--- src/rtl/byte_serializer_if.sv ---
// Parallel-in / serial-out handshake bundle for byte_serializer.
interface byte_serializer_if;
  logic [7:0] byte_in;
  logic       in_valid;
  logic       in_ready;
  logic       flush;
  logic       bit_out;
  logic       bit_valid;
  logic       first_bit;
  logic       byte_done;
  logic       busy;

  modport master (
    output byte_in, in_valid, flush,
    input  in_ready, bit_out, bit_valid, first_bit, byte_done, busy
  );

  modport slave (
    input  byte_in, in_valid, flush,
    output in_ready, bit_out, bit_valid, first_bit, byte_done, busy
  );
endinterface

--- src/rtl/byte_serializer.sv ---
// MSB-first byte serializer with a shifter plus one pending byte.
// Define BYTE_SERIALIZER_PARITY_EN to append an even-parity bit to each frame.
module byte_serializer (
  input  logic              clk,
  input  logic              rst,
  byte_serializer_if.slave  bus
);

  localparam int unsigned BYTE_W = 8;
  localparam int unsigned CNT_W  = 3;

  typedef enum logic [1:0] {
    IDLE   = 2'd0,
    SHIFT  = 2'd1
`ifdef BYTE_SERIALIZER_PARITY_EN
    , PARITY = 2'd2
`endif
  } state_t;

  state_t            state;
  logic [BYTE_W-1:0] sh;
  logic [CNT_W-1:0]  cnt;
  logic [BYTE_W-1:0] pend;
  logic              pend_full;
  logic              bit_out_q;
  logic              bit_valid_q;
  logic              first_bit_q;
  logic              byte_done_q;
`ifdef BYTE_SERIALIZER_PARITY_EN
  logic              par_q;
`endif

  logic              accept;
  logic              last_bit;
  logic              start_pend;
  logic              start_in;
  logic              start;
  logic [BYTE_W-1:0] start_byte;

  assign bus.in_ready = !pend_full && !bus.flush && !rst;
  assign accept       = bus.in_valid && bus.in_ready;

  // Frame-end detection and selection of the next byte to start
  always_comb begin
    last_bit = 1'b0;
`ifdef BYTE_SERIALIZER_PARITY_EN
    if (state == PARITY) last_bit = 1'b1;
`else
    if ((state == SHIFT) && (cnt == CNT_W'(7))) last_bit = 1'b1;
`endif
    start_pend = last_bit && pend_full;
    start_in   = accept && ((state == IDLE) || (last_bit && !pend_full));
    start      = start_pend || start_in;
    start_byte = pend_full ? pend : bus.byte_in;
  end

  // sh holds the bits still to be sent, left-aligned; bit_out holds the current one
  always_ff @(posedge clk) begin
    if (rst || bus.flush) begin
      state       <= IDLE;
      sh          <= '0;
      cnt         <= '0;
      pend        <= '0;
      pend_full   <= 1'b0;
      bit_out_q   <= 1'b0;
      bit_valid_q <= 1'b0;
      first_bit_q <= 1'b0;
      byte_done_q <= 1'b0;
`ifdef BYTE_SERIALIZER_PARITY_EN
      par_q       <= 1'b0;
`endif
    end else begin
      if (start) begin
        state       <= SHIFT;
        sh          <= {start_byte[BYTE_W-2:0], 1'b0};
        cnt         <= '0;
        bit_out_q   <= start_byte[BYTE_W-1];
        bit_valid_q <= 1'b1;
        first_bit_q <= 1'b1;
        byte_done_q <= 1'b0;
`ifdef BYTE_SERIALIZER_PARITY_EN
        par_q       <= ^start_byte;
`endif
      end else if ((state == SHIFT) && (cnt != CNT_W'(7))) begin
        sh          <= {sh[BYTE_W-2:0], 1'b0};
        cnt         <= cnt + CNT_W'(1);
        bit_out_q   <= sh[BYTE_W-1];
        bit_valid_q <= 1'b1;
        first_bit_q <= 1'b0;
`ifdef BYTE_SERIALIZER_PARITY_EN
        byte_done_q <= 1'b0;
`else
        byte_done_q <= (cnt == CNT_W'(6));
`endif
      end
`ifdef BYTE_SERIALIZER_PARITY_EN
      else if (state == SHIFT) begin
        state       <= PARITY;
        bit_out_q   <= par_q;
        bit_valid_q <= 1'b1;
        first_bit_q <= 1'b0;
        byte_done_q <= 1'b1;
      end
`endif
      else if (last_bit) begin
        state       <= IDLE;
        sh          <= '0;
        cnt         <= '0;
        bit_out_q   <= 1'b0;
        bit_valid_q <= 1'b0;
        first_bit_q <= 1'b0;
        byte_done_q <= 1'b0;
      end

      // Pending slot: refill on accept unless the byte went straight to the shifter
      if (accept && !start_in) begin
        pend      <= bus.byte_in;
        pend_full <= 1'b1;
      end else if (start_pend) begin
        pend_full <= 1'b0;
      end
    end
  end

  assign bus.bit_out   = bit_out_q;
  assign bus.bit_valid = bit_valid_q;
  assign bus.first_bit = first_bit_q;
  assign bus.byte_done = byte_done_q;
  assign bus.busy      = (state != IDLE) || pend_full;

endmodule

--- src/flat_wrapper.sv ---
// flat-port wrapper written by rule: the top's interface ports become plain ports
module byte_serializer_flat 
  (clk, rst, bus_byte_in, bus_in_valid, bus_flush, bus_in_ready, bus_bit_out, bus_bit_valid, bus_first_bit, bus_byte_done, bus_busy);
  byte_serializer_if bus_i ();
  input  logic clk;
  input  logic rst;
  input wire logic [$bits(bus_i.byte_in)-1:0] bus_byte_in;
  input wire logic [$bits(bus_i.in_valid)-1:0] bus_in_valid;
  input wire logic [$bits(bus_i.flush)-1:0] bus_flush;
  output wire logic [$bits(bus_i.in_ready)-1:0] bus_in_ready;
  output wire logic [$bits(bus_i.bit_out)-1:0] bus_bit_out;
  output wire logic [$bits(bus_i.bit_valid)-1:0] bus_bit_valid;
  output wire logic [$bits(bus_i.first_bit)-1:0] bus_first_bit;
  output wire logic [$bits(bus_i.byte_done)-1:0] bus_byte_done;
  output wire logic [$bits(bus_i.busy)-1:0] bus_busy;
  assign bus_i.byte_in = bus_byte_in;
  assign bus_i.in_valid = bus_in_valid;
  assign bus_i.flush = bus_flush;
  assign bus_in_ready = bus_i.in_ready;
  assign bus_bit_out = bus_i.bit_out;
  assign bus_bit_valid = bus_i.bit_valid;
  assign bus_first_bit = bus_i.first_bit;
  assign bus_byte_done = bus_i.byte_done;
  assign bus_busy = bus_i.busy;
  byte_serializer u_core (.clk(clk), .rst(rst), .bus(bus_i));
endmodule
--- config.mk ---
export PLATFORM = asap7
export DESIGN_NAME = byte_serializer_flat
export DESIGN_NICKNAME = d
export VERILOG_FILES = /design/src/rtl/byte_serializer_if.sv /design/src/rtl/byte_serializer.sv /design/src/flat_wrapper.sv
export SDC_FILE = /design/constraint.sdc
export NUM_CORES = 1
export LEC_CHECK = 0
export BUFFER_PORTS_ARGS = -buffer_cell BUFx3_ASAP7_75t_R
export CORE_ASPECT_RATIO = 1.1
export CORE_MARGIN = 2
export CORE_UTILIZATION = 55
export CORNER = BC
export DETAILED_ROUTE_END_ITERATION = 10
export PLACE_DENSITY = 0.77
export SLEW_MARGIN = 25
export SYNTH_ARGS = -nofsm -noshare
export SYNTH_HDL_FRONTEND = slang
export SYNTH_SLANG_ARGS = --single-unit
--- constraint.sdc ---
# times in ps, capacitances in fF
create_clock -name clk -period 200 [get_ports clk]
set_input_delay 0 -clock clk [delete_from_list [all_inputs] [get_ports clk]]
set_output_delay 0 -clock clk [all_outputs]
set_load 1 [all_outputs]
--- asap7_excerpts/config.mk ---
# Some lines of asap7/config.mk
# A value set with ?= is a default, which the design's own settings replace.
export DONT_USE_CELLS          = *x1p*_ASAP7* *xp*_ASAP7*
export DONT_USE_CELLS          += SDF* ICG*
export PLACE_DENSITY ?= 0.60
export MIN_ROUTING_LAYER       ?= M2
export MIN_CLK_ROUTING_LAYER   ?= M4
export MAX_ROUTING_LAYER       ?= M7
--- asap7_excerpts/tech.lef ---
# Some lines of asap7/lef/asap7_tech_1x_201209.lef
LAYER M1
  TYPE ROUTING ;
  DIRECTION VERTICAL ;
  PITCH 0.036 ;
  WIDTH 0.018 ;
END M1
LAYER M2
  TYPE ROUTING ;
  DIRECTION HORIZONTAL ;
  WIDTH 0.018 ;
  PITCH 0.045 0.036 ;
END M2
LAYER M3
  TYPE ROUTING ;
  DIRECTION VERTICAL ;
  PITCH 0.036 ;
  WIDTH 0.018 ;
END M3
LAYER M4
  TYPE ROUTING ;
  DIRECTION HORIZONTAL ;
  PITCH 0.048 ;
  WIDTH 0.024 ;
END M4
LAYER M5
  TYPE ROUTING ;
  DIRECTION VERTICAL ;
  PITCH 0.048 ;
  WIDTH 0.024 ;
END M5
LAYER M6
  TYPE ROUTING ;
  DIRECTION HORIZONTAL ;
  PITCH 0.064 ;
  WIDTH 0.032 ;
END M6
LAYER M7
  TYPE ROUTING ;
  DIRECTION VERTICAL ;
  PITCH 0.064 ;
  WIDTH 0.032 ;
  TYPE ROUTING ;
  DIRECTION VERTICAL ;
END M7
# Some lines of asap7/lef/asap7sc7p5t_28_R_1x_220121a.lef
SITE asap7sc7p5t
  CLASS CORE ;
  SIZE 0.054 BY 0.270 ;
END asap7sc7p5t
--- asap7_excerpts/setRC.tcl ---
# Some lines of asap7/setRC.tcl
# kohm/um and fF/um, for estimates until the routed wires are extracted.
set_layer_rc -layer M2 -resistance 4.62311E-02 -capacitance 1.84542E-01
set_layer_rc -layer M3 -resistance 3.63251E-02 -capacitance 1.53955E-01
set_layer_rc -layer M4 -resistance 2.03083E-02 -capacitance 1.89434E-01
set_layer_rc -layer M5 -resistance 1.93005E-02 -capacitance 1.71593E-01
set_layer_rc -layer M6 -resistance 1.18619E-02 -capacitance 1.76146E-01
set_layer_rc -layer M7 -resistance 1.25311E-02 -capacitance 1.47030E-01
set_wire_rc -signal -resistance 3.23151E-02 -capacitance 1.73323E-01
set_wire_rc -clock -resistance 5.13971E-02 -capacitance 1.44549E-01
--- asap7_excerpts/cells.lib ---
/* An excerpt, not the whole library; the values are those that the flow read. It holds, for a
   selection of cell families, the type with the most total area after synthesis (run 1). Some cells
   of the worst setup path after layout (run 1) are included. Delay tables are given for some arcs
   of that path. The other tables are samples, cut to their first index points. All files have the
   units and conditions of the first. Other cells, attributes and tables are omitted. */
/* asap7/lib/NLDM/asap7sc7p5t_OA_RVT_FF_nldm_211120.lib.gz */
library (asap7sc7p5t_OA_RVT_FF_nldm_211120) {
  delay_model : table_lookup;
  capacitive_load_unit (1,ff);
  leakage_power_unit : "1pW";
  time_unit : "1ps";
  voltage_unit : "1V";
  input_threshold_pct_fall : 50;
  input_threshold_pct_rise : 50;
  nom_temperature : 0;
  nom_voltage : 0.77;
  output_threshold_pct_fall : 50;
  output_threshold_pct_rise : 50;
  slew_lower_threshold_pct_fall : 10;
  slew_lower_threshold_pct_rise : 10;
  slew_upper_threshold_pct_fall : 90;
  slew_upper_threshold_pct_rise : 90;
  operating_conditions (PVT_0P77V_0C) {
    process : 1;
    temperature : 0;
    voltage : 0.77;
  }
  lu_table_template (delay_template_7x7_x1) {
    variable_1 : input_net_transition;
    variable_2 : total_output_net_capacitance;
  }
  cell (OA211x2_ASAP7_75t_R) {
    area : 0.11664;
    leakage_power () {
      value : 109.87;
    }
    pin (Y) {
      direction : output;
      function : "(A1 * B * C) + (A2 * B * C)";
    }
    pin (A1) {
      direction : input;
      capacitance : 0.541166;
    }
    pin (A2) {
      direction : input;
      capacitance : 0.570419;
    }
    pin (B) {
      direction : input;
      capacitance : 0.437017;
    }
    pin (C) {
      direction : input;
      capacitance : 0.447261;
    }
  }
  cell (OA21x2_ASAP7_75t_R) {
    area : 0.10206;
    pin (Y) {
      direction : output;
      function : "(A1 * B) + (A2 * B)";
      timing () {
        related_pin : "A1";
        timing_sense : positive_unate;
        timing_type : combinational;
        cell_rise (delay_template_7x7_x1) {
          index_1 ("5, 10, 20, 40, 80, 160, 320");
          index_2 ("1.44, 2.88, 5.76, 11.52, 23.04, 46.08, 92.16");
          values ( \
            "15.7801, 18.3333, 22.7067, 30.6648, 46.0091, 76.4574, 137.218", \
            "17.2546, 19.8084, 24.1784, 32.1385, 47.4927, 77.9388, 138.706", \
            "20.0816, 22.6091, 26.9702, 34.9336, 50.287, 80.7305, 141.501", \
            "24.225, 26.8158, 31.2289, 39.2793, 54.6635, 85.1009, 145.87", \
            "29.7245, 32.3504, 36.7253, 44.8101, 60.2376, 90.7811, 151.581", \
            "36.7667, 39.6099, 44.1351, 52.1451, 67.4722, 97.9856, 158.933", \
            "45.6464, 48.9037, 53.8097, 61.9531, 77.3175, 107.738, 168.625" \
          );
        }
      }
    }
    pin (A1) {
      direction : input;
      capacitance : 0.618357;
    }
    pin (A2) {
      direction : input;
      capacitance : 0.64849;
    }
    pin (B) {
      direction : input;
      capacitance : 0.636321;
    }
  }
}
/* asap7/lib/NLDM/asap7sc7p5t_SIMPLE_RVT_FF_nldm_211120.lib.gz */
library (asap7sc7p5t_SIMPLE_RVT_FF_nldm_250407) {
  lu_table_template (delay_template_7x7) {
    variable_1 : input_net_transition;
    variable_2 : total_output_net_capacitance;
  }
  power_lut_template (power_template_7x7) {
    variable_1 : input_transition_time;
    variable_2 : total_output_net_capacitance;
  }
  cell (NAND2x1_ASAP7_75t_R) {
    area : 0.08748;
    cell_leakage_power : 73.0228;
    leakage_power () {
      value : 73.0228;
    }
    pin (Y) {
      direction : output;
      function : "(!A) + (!B)";
      internal_power () {
        related_pin : "B";
        rise_power (power_template_7x7) {
          index_1 ("5, 10, 20");
          index_2 ("0.72, 1.44, 2.88");
          values ( \
            "0.258992, 0.283162, 0.305277", \
            "0.236216, 0.257186, 0.281577", \
            "0.228164, 0.240709, 0.257539" \
          );
        }
      }
    }
    pin (A) {
      direction : input;
      capacitance : 1.07898;
    }
    pin (B) {
      direction : input;
      capacitance : 1.08055;
    }
  }
  cell (OR4x1_ASAP7_75t_R) {
    area : 0.10206;
    pin (Y) {
      direction : output;
      function : "(A) + (B) + (C) + (D)";
      timing () {
        related_pin : "B";
        timing_sense : positive_unate;
        timing_type : combinational;
        cell_fall (delay_template_7x7) {
          index_1 ("5, 10, 20, 40, 80, 160, 320");
          index_2 ("0.72, 1.44, 2.88, 5.76, 11.52, 23.04, 46.08");
          values ( \
            "23.7375, 26.6206, 31.3224, 39.2383, 53.3601, 80.29, 133.599", \
            "24.6858, 27.5613, 32.2623, 40.1823, 54.3012, 81.2437, 134.549", \
            "26.8262, 29.6945, 34.3977, 42.3257, 56.4516, 83.3903, 136.705", \
            "30.6761, 33.656, 38.4304, 46.4657, 60.6175, 87.5741, 140.866", \
            "36.7553, 39.7957, 44.6894, 52.8877, 67.3359, 94.4555, 147.783", \
            "47.0093, 50.2154, 55.2873, 63.6032, 78.1147, 105.36, 159.013", \
            "63.9752, 67.4709, 72.9623, 81.5975, 96.3486, 123.581, 177.147" \
          );
        }
      }
    }
    pin (A) {
      direction : input;
      capacitance : 0.65693;
    }
    pin (B) {
      direction : input;
      capacitance : 0.613645;
    }
    pin (C) {
      direction : input;
      capacitance : 0.612334;
    }
    pin (D) {
      direction : input;
      capacitance : 0.630443;
    }
  }
}
/* asap7/lib/NLDM/asap7sc7p5t_SEQ_RVT_FF_nldm_220123.lib */
library (asap7sc7p5t_SEQ_RVT_FF_nldm_220123) {
  power_lut_template (passive_power_template_7x1) {
    variable_1 : input_transition_time;
  }
  cell (DFFHQNx1_ASAP7_75t_R) {
    area : 0.2916;
    leakage_power () {
      value : 150.698;
    }
    pin (QN) {
      direction : output;
      function : "IQN";
    }
    pin (CLK) {
      direction : input;
      capacitance : 0.52201;
      internal_power () {
        when : "(!D * !QN)";
        fall_power (passive_power_template_7x1) {
          index_1 ("5, 10");
          values ( \
            "0.729938, 0.724046" \
          );
        }
      }
    }
    pin (D) {
      direction : input;
      capacitance : 0.62135;
    }
    ff (IQN,IQNN) {
      clocked_on : "CLK";
      next_state : "!D";
    }
  }
}
Use of the excerpt's cells after synthesis (run 1)
{"cell": "DFFHQNx1", "n": 24, "area_um2": 6.998}
{"cell": "NAND2x1", "n": 15, "area_um2": 1.312}
{"cell": "OA211x2", "n": 10, "area_um2": 1.166}
{"cell": "OA21x2", "n": 11, "area_um2": 1.123}
{"cell": "OR4x1", "n": 1, "area_um2": 0.102}
{"cell": "types not in the excerpt (24)", "n": 94, "area_um2": 9.112}
{"cell": "total", "n": 155, "area_um2": 19.814}

Worst setup path after layout (run 1), arc by arc
Extracted parasitics: loads include the wires, and delays are computed at the effective capacitance, not at the whole load.
{"block": "layout_path_start", "kind": "register to register", "launch_clock_arrival_ps": 37.2}
{"cell": "DFFHQNx1", "pins": "CLK to QN", "edge_in_out": "rise to fall", "input_wire_delay_ps": 0.0, "input_transition_ps": 31.7, "fanout": 6, "load_cap_fF": 5.24, "arc_delay_ps": 55.2, "t_out_ps": 92.4}
{"cell": "OR4x1", "pins": "B to Y", "edge_in_out": "fall to fall", "input_wire_delay_ps": 0.3, "input_transition_ps": 37.3, "fanout": 8, "load_cap_fF": 10.59, "arc_delay_ps": 57.1, "t_out_ps": 149.8}
{"cell": "AOI21x1", "pins": "B to Y", "edge_in_out": "fall to rise", "input_wire_delay_ps": 1.4, "input_transition_ps": 61.6, "fanout": 1, "load_cap_fF": 0.72, "arc_delay_ps": 17.0, "t_out_ps": 168.1}
{"cell": "AO32x1", "pins": "B1 to Y", "edge_in_out": "rise to rise", "input_wire_delay_ps": 0.1, "input_transition_ps": 19.8, "fanout": 1, "load_cap_fF": 0.79, "arc_delay_ps": 21.2, "t_out_ps": 189.4}
{"cell": "OA21x2", "pins": "A1 to Y", "edge_in_out": "rise to rise", "input_wire_delay_ps": 0.1, "input_transition_ps": 11.0, "fanout": 1, "load_cap_fF": 0.70, "arc_delay_ps": 16.2, "t_out_ps": 205.7}
{"block": "layout_path_end", "arrival_ps": 205.8, "t_required_ps": 229.4, "slack_ps": 23.7}

==> metrics.csv, run 1 <==
stage,metric,value,unit
final_layout,"commonest cells after routing, fill and taps aside","DFFHQNx1 (24), INVx1 (20), BUFx3 (20)",
synthesis,"Primary FF master, synth",DFFHQNx1,
clocking,TritonCTS Sinks,24,
synthesis,synthesized net count,167,
sta,Slew Limit Fails,0,
critical_path,top cell family by delay on the critical path,simple AND/OR/NAND/NOR gates,
die,initial core utilization,58.83,%
die,Chip Height,10.29,um
place,# placed instances,210,
synthesis,YS warnings,1,
synthesis,Post-Syn Instances,155,
detailed_routing,router iterations before antenna repair,4,
die,CORE AREA,33.68,um2
sta,worst slew pin tran,68.37,ps
critical_path,crit end category,flip-flop,
detailed_routing,Routed WL per cell,1.617,um
power_and_ir_drop,PwrDens,13920,mW/mm2
critical_path,CP Depth,4,
grt,vias in the first global route,1348,
sta,RSZ-0062 raised after global routing,no,
clocking,Clock Latency Late Sink,37,ps
sta,min Tclk post-route,176.3,ps
place,RePlAce Congestion,0.5044,
final_layout,non-filler instance count after layout,230,
final_layout,"most common cell after layout, fill and taps aside",DFFHQNx1,
synthesis,"Cell Area, Synth",19.81,um2
sta,Fin. Hold Viols,0,
grt,Total GRT Usage,4.577,%
power_and_ir_drop,leakage,15.14,nW
clocking,root buffer cell,BUFx2,
die,Total Die Area,100.1,um2
final_layout,Filler cells,173,
clocking,H-Tree Depth,1,
grt,GRT overflow,0,
die,die width,9.722,um
place,PortBufs,17,
detailed_routing,First DRT Iteration DRCs,69,
final_layout,Sequential Area,6.998,um2
synthesis,post-synthesis compound-gate area fraction,29.58,%
critical_path,CP Class,flip-flop to flip-flop,
synthesis,"Seq/Total Area, Yosys",35.32,%
sta,final setup fails,0,
critical_path,Crit path largest cell delay,57,ps
job,Max Cap Violations,0,
critical_path,worst-path cell chain,OR4x1 > AOI21x1 > AO32x1 > OA21x2,
worst_hold_path,HP Class,input pin to flip-flop,
synthesis,simple-gate share of the synthesized area,24.50,%
final_layout,share of cells above drive strength 1,46.24,%
synthesis,Mean Syn Cell Area,0.1278,um2
sta,TNS Setup,0,ps
clocking,TritonCTS buffer count,3,
critical_path,CP endpoint,u_core.sh[4]$_SDFFE_PP0P_,
final_layout,Syn-to-layout area delta,17.51,%
critical_path,CP Launch Type,flip-flop,
detailed_routing,Vias,1435,
synthesis,XOR/XNOR Fraction of Synth Area,0.8094,%
critical_path,reg-to-reg critical path startpoint,u_core.cnt[0]$_SDFFE_PP0P_,
status,run status,"complete, no violations",
sta,max frequency,5671,MHz
critical_path,WP data arrival,206,ps
synthesis,Async SR Flop Fraction,0,%
sta,Worst Clk Skew,3.474,ps
critical_path,CP max FO,8,
final_layout,"Core Util, Final",69.13,%
detailed_routing,Detailed Route WL,372,um
critical_path,CP required,229,ps
detailed_routing,Routed Antenna Nets,0,
synthesis,Synth top area share,35.32,%
final_layout,Final nets,199,
critical_path,Critical-path top delay cell,OR4x1,
critical_path,r2r setup slk,24,ps
sta,Min Hold Slack,1.434,ps
grt,first-pass GRT wire length,631,um
sta,Slew headroom,78.63,%
final_layout,Multi-input gate area,10.88,um2
synthesis,dominant cells by area after synthesis,"DFFHQNx1 (35%), NAND2x1 (6.6%), OA211x2 (5.9%)",
place,detailed placement HPWL,268.8,um
die,Ports,18,
clocking,Max Buffers Root-to-Sink,2,
die,Site Rows,22,
critical_path,worst path buffer plus inverter count,0,
final_layout,diode count,0,
sta,Tcrit/Tclk final,88.17,%
synthesis,synth unique cells,29,
detailed_routing,DR DRC count,0,
synthesis,largest family of logic cells by synthesized area,compound AO/OA/AOI/OAI gates,
critical_path,Reg2Reg Depth,4,
synthesis,area share of fa/ha/maj cells after synthesis,0,%
clocking,"Reg clk slew, reported paths",32,ps
synthesis,Yosys top cell by area,DFFHQNx1,
critical_path,Crit. Startpoint,u_core.cnt[0]$_SDFFE_PP0P_,
synthesis,"FF+latch count, synth",24,
critical_path,r2r endpoint,u_core.sh[4]$_SDFFE_PP0P_,
power_and_ir_drop,"IR drop worst, VDD",7.380,mV
clocking,TritonCTS clock tree,done,
grt,largest net degree at the start of global routing,21,
detailed_routing,Vias/cell,6.239,
[how the worst min path moves through the flow]
stage | startpoint | endpoint | cells past startpoint
4_1_cts | rst | u_core.bus.first_bit$_SDFFE_PP0P_ | 4
2_1_floorplan | rst | u_core.state[0]$_SDFFE_PP0P_ | 2
5_1_grt | rst | u_core.bus.first_bit$_SDFFE_PP0P_ | 4
3_3_place_gp | rst | u_core.state[0]$_SDFFE_PP0P_ | 3
3_5_place_dp | rst | u_core.state[0]$_SDFFE_PP0P_ | 3
6_report | rst | u_core.bus.first_bit$_SDFFE_PP0P_ | 4
[cells in the mapped netlist (7+ instances only)]
library cell / count
OAI21x1: 7
NAND2x1: 15
INVx1: 20
OR3x1: 8
OR2x2: 8
AOI21x1: 7
OA21x2: 11
OA211x2: 10
DFFHQNx1: 24
[worst reg2reg max path: stages, from the launching register on]
cell      delay, ps
DFFHQNx1         55
OR4x1            57
AOI21x1          18
AO32x1           21
OA21x2           16
[report_power, final]
group / total, mW / internal (mW) / switching [mW]
clock: 0.0908 / 0.0326 / 0.0582
sequential: 0.185 / 0.183 / 0.00189
combinational: 0.0482 / 0.0243 / 0.0240
total: 0.324 / 0.240 / 0.0841
[area by class of cell]
class,instances,area share [%]
multi-input cells,102,46.71
flip-flops and latches,24,30.06
repair buffers,36,12.52
well taps,44,5.510
inverters,20,3.757
clock buffers,4,1.440
[routing by layer]
| metal | GRT usage, % | up-vias | wire length (um) |
|---|---|---|---|
| M7 | 0 | - | 0 |
| M6 | 0 | 0 | 0 |
| M5 | 1.230 | 0 | 9 |
| M4 | 1.493 | 11 | 34 |
| M3 | 8.820 | 77 | 184 |
| M2 | 10.56 | 753 | 143 |
| M1 | - | 594 | - |
[stage by stage]
step	worst slack, ps	instance area (um2)	total power, mW
after floorplan	39.17	19.81	0.2224
after global placement	25.39	21.78	0.2332
after detailed placement	22.80	21.78	0.2338
after CTS	24.39	23.28	0.3240
after global routing	17.33	23.28	0.3315
final	23.66	23.28	0.3241
[sequential cells by signal (all words and copies together) (netlist names)]
register,cells
u_core.state,1
u_core.sh,7
u_core.bus.bit_out,1
u_core.cnt,3
u_core.bus.byte_done,1
u_core.pend_full,1
u_core.bus.bit_valid,1
u_core.pend,8
u_core.bus.first_bit,1
[kinds of logic (layout without fill, tap and decap cells)]
group,count (synthesis),in the layout
AOI/OAI and AO/OA,51,51
and+or+nand+nor,50,50
buffers and inverters,29,60
DFF,24,24
xor gates and xnor gates,1,1
[repair_timing]
item | CTS | global route
hold endpoints to repair | 19 | 0
hold buffers | 16 | 0
setup buffers | 0 | 0
gates resized for setup | 0 | 0
endpoints found under the setup margin | 0 | 0
(Power assumes the default switching activity.)
==> run 2, diff against run 1 <==
Settings changed: ABC_AREA from default to 1.
==> metrics.csv, run 2 <==
stage,metric,value,unit
status,run status,"complete, no violations",
place,placed cell areas,23.68,um2
grt,M4 Use GR,1.754,%
clocking,post-cts resize count,0,
final_layout,"commonest cells after routing, fill and taps aside","AOI21x1 (30), INVx1 (24), BUFx3 (24), DFFHQNx1 (24), BUFx2 (22)",
sta,Fin. Hold Viols,0,
final_layout,Final nets,217,
critical_path,r2r setup slk,19,ps
final_layout,final instance area,25.28,um2
detailed_routing,Routed Antenna Nets,0,
power_and_ir_drop,"IR drop worst, VDD",8.465,mV
sta,RSZ-0062 raised after global routing,no,
synthesis,Yosys top cell by area,DFFHQNx1,
die,Site Rows,23,
critical_path,CP endpoint,u_core.pend[0]$_SDFFE_PP0P_,
place,Place WS,20.19,ps
synthesis,Mean Syn Cell Area,0.1271,um2
power_and_ir_drop,Clk pwr share,23.7,%
sta,final setup fails,0,
critical_path,Critical-path top delay cell,DFFHQNx1,
final_layout,share of cells above drive strength 1,27.59,%
critical_path,WP data arrival,208,ps
synthesis,synthesized net count,174,
detailed_routing,DR WL M4,27,um
final_layout,diode count,0,
grt,GRT overflow,0,
place,detailed placement HPWL,285.7,um
critical_path,r2r endpoint,u_core.pend[0]$_SDFFE_PP0P_,
die,initial core utilization,57.38,%
clocking,"Reg clk slew, reported paths",29,ps
final_layout,non-filler instance count after layout,249,
clocking,TritonCTS Sinks,24,
place,# placed instances,227,
sta,max frequency,5527,MHz
detailed_routing,router iterations before antenna repair,2,
critical_path,CP Class,flip-flop to flip-flop,
clocking,TritonCTS clock tree,done,
final_layout,Regs by FF count,"u_core.pend: 8 flops, u_core.sh: 7 flops, u_core.cnt: 3 flops",
clocking,H-Tree Depth,1,
sta,Slew headroom,70.35,%
synthesis,top-count cell post-synth,AOI21x1,
detailed_routing,First DRT Iteration DRCs,16,
critical_path,CP required,227,ps
sta,Min Hold Slack,3.365,ps
synthesis,"FF+latch count, synth",24,
clocking,root buffer cell,BUFx2,
detailed_routing,Vias/cell,5.815,
power_and_ir_drop,internal power,0.2272,mW
synthesis,dominant cells by area after synthesis,"DFFHQNx1 (34%), AOI21x1 (17%), OAI21x1 (7.9%)",
detailed_routing,Detailed Route WL,372,um
sta,post-layout worst setup margin,19.07,ps
critical_path,Crit path largest cell delay,56,ps
die,Total Die Area,102.4,um2
detailed_routing,WL M3,207,um
place,PortBufs,17,
clocking,TritonCTS buffer count,3,
grt,global routing usage on M3,10.51,%
critical_path,CP Launch Type,flip-flop,
synthesis,"Primary FF master, synth",DFFHQNx1,
synthesis,synth unique cells,19,
sta,Tcrit/Tclk final,90.46,%
worst_hold_path,HP Class,input pin to flip-flop,
die,Ports,18,
final_layout,Syn-to-layout area delta,22.80,%
critical_path,CP max FO,8,
die,CORE AREA,35.88,um2
synthesis,"Seq/Total Area, Yosys",33.99,%
synthesis,Post-synth top cells,"AOI21x1 (30), DFFHQNx1 (24), INVx1 (24), NOR2x1 (17), NAND2x1 (15)",
clocking,post-CTS setup buffers,0,
grt,vias in the first global route,1438,
critical_path,crit end category,flip-flop,
detailed_routing,DR DRC count,0,
final_layout,Filler cells,200,
sta,Worst Clk Skew,3.001,ps
synthesis,Async SR Flop Fraction,0,%
power_and_ir_drop,PwrDens,12450,mW/mm2
clocking,Max Buffers Root-to-Sink,2,
grt,Most Crowded Layer GR,M3,
detailed_routing,Routed WL per cell,1.494,um
grt,first-pass GRT wire length,642,um
critical_path,Crit. Startpoint,u_core.cnt[1]$_SDFFE_PP0P_,
synthesis,YS warnings,1,
final_layout,most flop-heavy register,u_core.pend,
power_and_ir_drop,Psw,0.08751,mW
sta,min Tclk post-route,180.9,ps
grt,largest net degree at the start of global routing,20,
critical_path,CP most frequent cell,AOI21x1,
sta,Slew Limit Fails,0,
grt,M2 usage,9.022,%
synthesis,"Cell Area, Synth",20.59,um2
critical_path,reg-to-reg critical path startpoint,u_core.cnt[1]$_SDFFE_PP0P_,
sta,TNS Setup,0,ps
detailed_routing,Vias,1448,
critical_path,worst-path cell chain,NOR2x2 > AOI21x1 > BUFx3 > NOR2x1 > OAI21x1 > AOI21x1,
detailed_routing,M2 WL,129,um
clocking,Clock Latency Late Sink,36,ps
final_layout,max reg flops,8,
critical_path,Reg2Reg Depth,6,
die,die width,9.833,um
power_and_ir_drop,Comb pwr share,17.8,%
sta,worst slew pin tran,94.88,ps
final_layout,"most common cell after layout, fill and taps aside",AOI21x1,
job,Max Cap Violations,0,
power_and_ir_drop,leakage,14.52,nW
grt,Total GRT Usage,4.653,%
die,Chip Height,10.42,um
synthesis,Post-Syn Instances,162,
synthesis,Synth top area share,33.99,%
power_and_ir_drop,Sequential Power Share,58.5,%
place,RePlAce Congestion,0.4729,
power_and_ir_drop,Sw Share,27.81,%
[run 2: final cells by class]
| cell class | count | area, um2 | share of cell area (%) |
|---|---|---|---|
| multi-input cells | 105 | 11.84 | 46.83 |
| flip-flops and latches | 24 | 6.998 | 27.68 |
| repair buffers | 44 | 3.630 | 14.36 |
| well taps | 46 | 1.341 | 5.306 |
| inverters | 27 | 1.254 | 4.960 |
| clock buffers | 3 | 0.2187 | 0.8651 |
[run 2: worst max-delay path, delay by kind of cell (launching register included)]
kind	cells	cell delay [ps]
compound gates	3	36
simple gates	2	54
buf+inv	1	22
flops	1	56
[run 2: how the worst min path moves through the flow]
stage              startpoint                     endpoint  slack [ps]  depth (start not counted)
2_1_floorplan  bus_byte_in[1]  u_core.pend[1]$_SDFFE_PP0P_           7                          2
3_3_place_gp   bus_byte_in[2]  u_core.pend[2]$_SDFFE_PP0P_          20                          3
3_5_place_dp   bus_byte_in[5]  u_core.pend[5]$_SDFFE_PP0P_          20                          3
4_1_cts        bus_byte_in[5]  u_core.pend[5]$_SDFFE_PP0P_           3                          5
5_1_grt        bus_byte_in[6]  u_core.pend[6]$_SDFFE_PP0P_           3                          5
6_report       bus_byte_in[6]  u_core.pend[6]$_SDFFE_PP0P_           3                          5
[run 2: kinds of logic after synthesis]
logic type | Yosys count | share of synthesized area, %
simple gates | 46 | 24.29
compound gates | 56 | 30.88
flops | 24 | 33.99
xor+xnor | 3 | 2.337
buf+inv | 33 | 8.499
[run 2: per-layer routing]
metal	part of all wire [%]	up-vias
M1	-	604
M2	35	779
M3	56	51
M4	7.3	14
M5	2.2	0
M6	0	0
M7	0	-
[run 2: timing repair]
item | 4_1_cts | 5_1_grt
endpoints found under the hold margin | 16 | 0
setup endpoints to repair | 0 | 0
hold buffers | 19 | 0
[run 2: through the flow]
| step | util, % | power [mW] |
|---|---|---|
| after floorplan | - | 0.2232 |
| after global placement | 65.99 | 0.2387 |
| after detailed placement | 65.99 | 0.2392 |
| after CTS | 70.46 | 0.3157 |
| after global routing | 70.46 | 0.3230 |
| final | 70.46 | 0.3147 |
[run 2: power groups by stage]
| stage | registers (mW) | logic (mW) | clock network [mW] |
|---|---|---|---|
| floorplan | 0.191 | 0.0320 | 0 |
| global placement | 0.191 | 0.0474 | 0 |
| detailed placement | 0.191 | 0.0479 | 0 |
| CTS | 0.184 | 0.0562 | 0.0755 |
| global route | 0.184 | 0.0587 | 0.0800 |
| finish | 0.184 | 0.0561 | 0.0745 |
==> run 3, diff against run 2 <==
Settings changed: ABC_AREA 1 to 0, BUFFER_PORTS_ARGS -buffer_cell BUFx3_ASAP7_75t_R to default, DONT_BUFFER_PORTS from default to 1, PLACE_DENSITY 0.77 to 0.73.
==> metrics.csv, run 3 (synthesis results as in run 1) <==
stage,metric,value,unit
place,placed cell areas,20.32,um2
clocking,CTS Hold Buffers Added,23,
die,Total Die Area,100.1,um2
critical_path,CP max FO,15,
detailed_routing,DR WL M4,25,um
detailed_routing,Vias,1384,
die,CORE AREA,33.68,um2
grt,vias in the first global route,1303,
clocking,Clock Latency Late Sink,36,ps
clocking,"Reg clk slew, reported paths",29,ps
critical_path,Crit path largest cell delay,56,ps
sta,Min Hold Slack,-0.05391,ps
critical_path,CP Class,flip-flop to flip-flop,
clocking,root buffer cell,BUFx2,
clocking,TritonCTS buffer count,3,
place,detailed placement HPWL,242.8,um
status,failing checks,negative hold slack,
clocking,post-cts resize count,0,
sta,final setup fails,0,
final_layout,Syn-to-layout area delta,13.61,%
clocking,TritonCTS Sinks,24,
final_layout,most flop-heavy register,u_core.pend,
critical_path,Critical-path top delay cell,DFFHQNx1,
clocking,Max Buffers Root-to-Sink,2,
clocking,TritonCTS clock tree,done,
power_and_ir_drop,"IR drop worst, VDD",10.49,mV
final_layout,non-filler instance count after layout,222,
final_layout,diode count,0,
final_layout,"commonest cells after routing, fill and taps aside","BUFx2 (30), DFFHQNx1 (24), INVx1 (20)",
detailed_routing,First DRT Iteration DRCs,21,
final_layout,max reg flops,8,
sta,Slew Limit Fails,0,
final_layout,final instance area,22.51,um2
die,Ports,18,
final_layout,"most common cell after layout, fill and taps aside",BUFx2,
sta,RSZ-0062 raised after global routing,no,
detailed_routing,router iterations before antenna repair,2,
critical_path,crit end category,flip-flop,
grt,Total GRT Usage,4.083,%
sta,max frequency,5273,MHz
die,die width,9.722,um
grt,first-pass GRT wire length,567,um
sta,Tcrit/Tclk final,94.83,%
sta,worst slew pin tran,72.38,ps
critical_path,CP Launch Type,flip-flop,
critical_path,worst-path cell chain,BUFx6f > INVx1 > NAND2x1 > OA211x2 > BUFx2 > AO22x2 > BUFx2,
place,PortBufs,0,
sta,post-layout worst setup margin,10.34,ps
status,run status,"complete, but fails checks",
critical_path,WP data arrival,219,ps
detailed_routing,Vias/cell,6.234,
worst_hold_path,HP Class,input pin to flip-flop,
power_and_ir_drop,"Power, Total",0.3010,mW
sta,Fin. Hold Viols,2,
detailed_routing,M2 WL,140,um
place,Place WS,24.79,ps
grt,largest net degree at the start of global routing,29,
critical_path,CP required,229,ps
final_layout,share of cells above drive strength 1,43.82,%
sta,min Tclk post-route,189.7,ps
grt,GRT overflow,0,
detailed_routing,Detailed Route WL,341,um
final_layout,Regs by FF count,"u_core.pend: 8 flops, u_core.sh: 7 flops, u_core.cnt: 3 flops",
die,Site Rows,22,
detailed_routing,Routed Antenna Nets,0,
sta,TNS Setup,0,ps
power_and_ir_drop,PwrDens,13370,mW/mm2
job,Max Cap Violations,0,
clocking,post-CTS setup buffers,0,
sta,Slew headroom,77.38,%
sta,Worst Clk Skew,3.160,ps
detailed_routing,Routed WL per cell,1.536,um
final_layout,Final nets,192,
die,initial core utilization,58.83,%
die,Chip Height,10.29,um
detailed_routing,DR DRC count,0,
final_layout,"Core Util, Final",66.84,%
detailed_routing,WL M3,163,um
critical_path,CP most frequent cell,BUFx2,
power_and_ir_drop,leakage,14.73,nW
place,# placed instances,192,
place,RePlAce Congestion,0.5062,
clocking,H-Tree Depth,1,
run 3: changes by cell type in the layout (fill, tap and decap cells not counted), moves of 9 or more:
| cell | change |
|---|---|
| BUFx3 | -24 |
| AOI21x1 | -23 |
| NOR2x1 | -16 |
| OA21x2 | +11 |
| OA211x2 | +10 |
| NAND3x1 | -9 |
run 3: path summary, 6_finish.rpt:
kind | slack [ps] | start | endpoint | depth (start not counted)
setup / recovery | 10 | u_core.pend_full$_SDFFE_PP0P_ | u_core.sh[6]$_SDFFE_PP0P_ | 7
hold / removal | -0.05 | bus_byte_in[6] | u_core.pend[6]$_SDFFE_PP0P_ | 3
setup reg to reg | 10 | u_core.pend_full$_SDFFE_PP0P_ | u_core.sh[6]$_SDFFE_PP0P_ | 7
hold reg to reg | 48 | u_core.sh[2]$_SDFFE_PP0P_ | u_core.sh[3]$_SDFFE_PP0P_ | 2
run 3: report_power, final:
| group | internal (mW) | switching [mW] | total [mW] |
|---|---|---|---|
| clock network | 0.0207 | 0.0535 | 0.0742 |
| logic | 0.0193 | 0.0224 | 0.0417 |
| registers | 0.183 | 0.00201 | 0.185 |
run 3: worst max-delay path: cells and delay by family (launching register included):
family / cells / cell delay (ps)
buffers and inverters: 4 / 74
DFF: 1 / 56
AOI/OAI and AO/OA: 2 / 35
and+or+nand+nor: 1 / 16
run 3: per-layer routing:
metal	part of all wire, %	global-route usage, %
M2	41	8.852
M3	48	7.935
M4	7.3	1.807
M5	3.2	1.190
M6	0	0
M7	0	0
run 3: area by class of cell:
type / instances / area, um2
clock buffer: 3 / 0.2187
fill: 183 / 11.17
inverter: 20 / 0.8748
multi-input combinational: 102 / 10.88
sequential: 24 / 6.998
tap: 44 / 1.283
timing repair buffer: 29 / 2.260
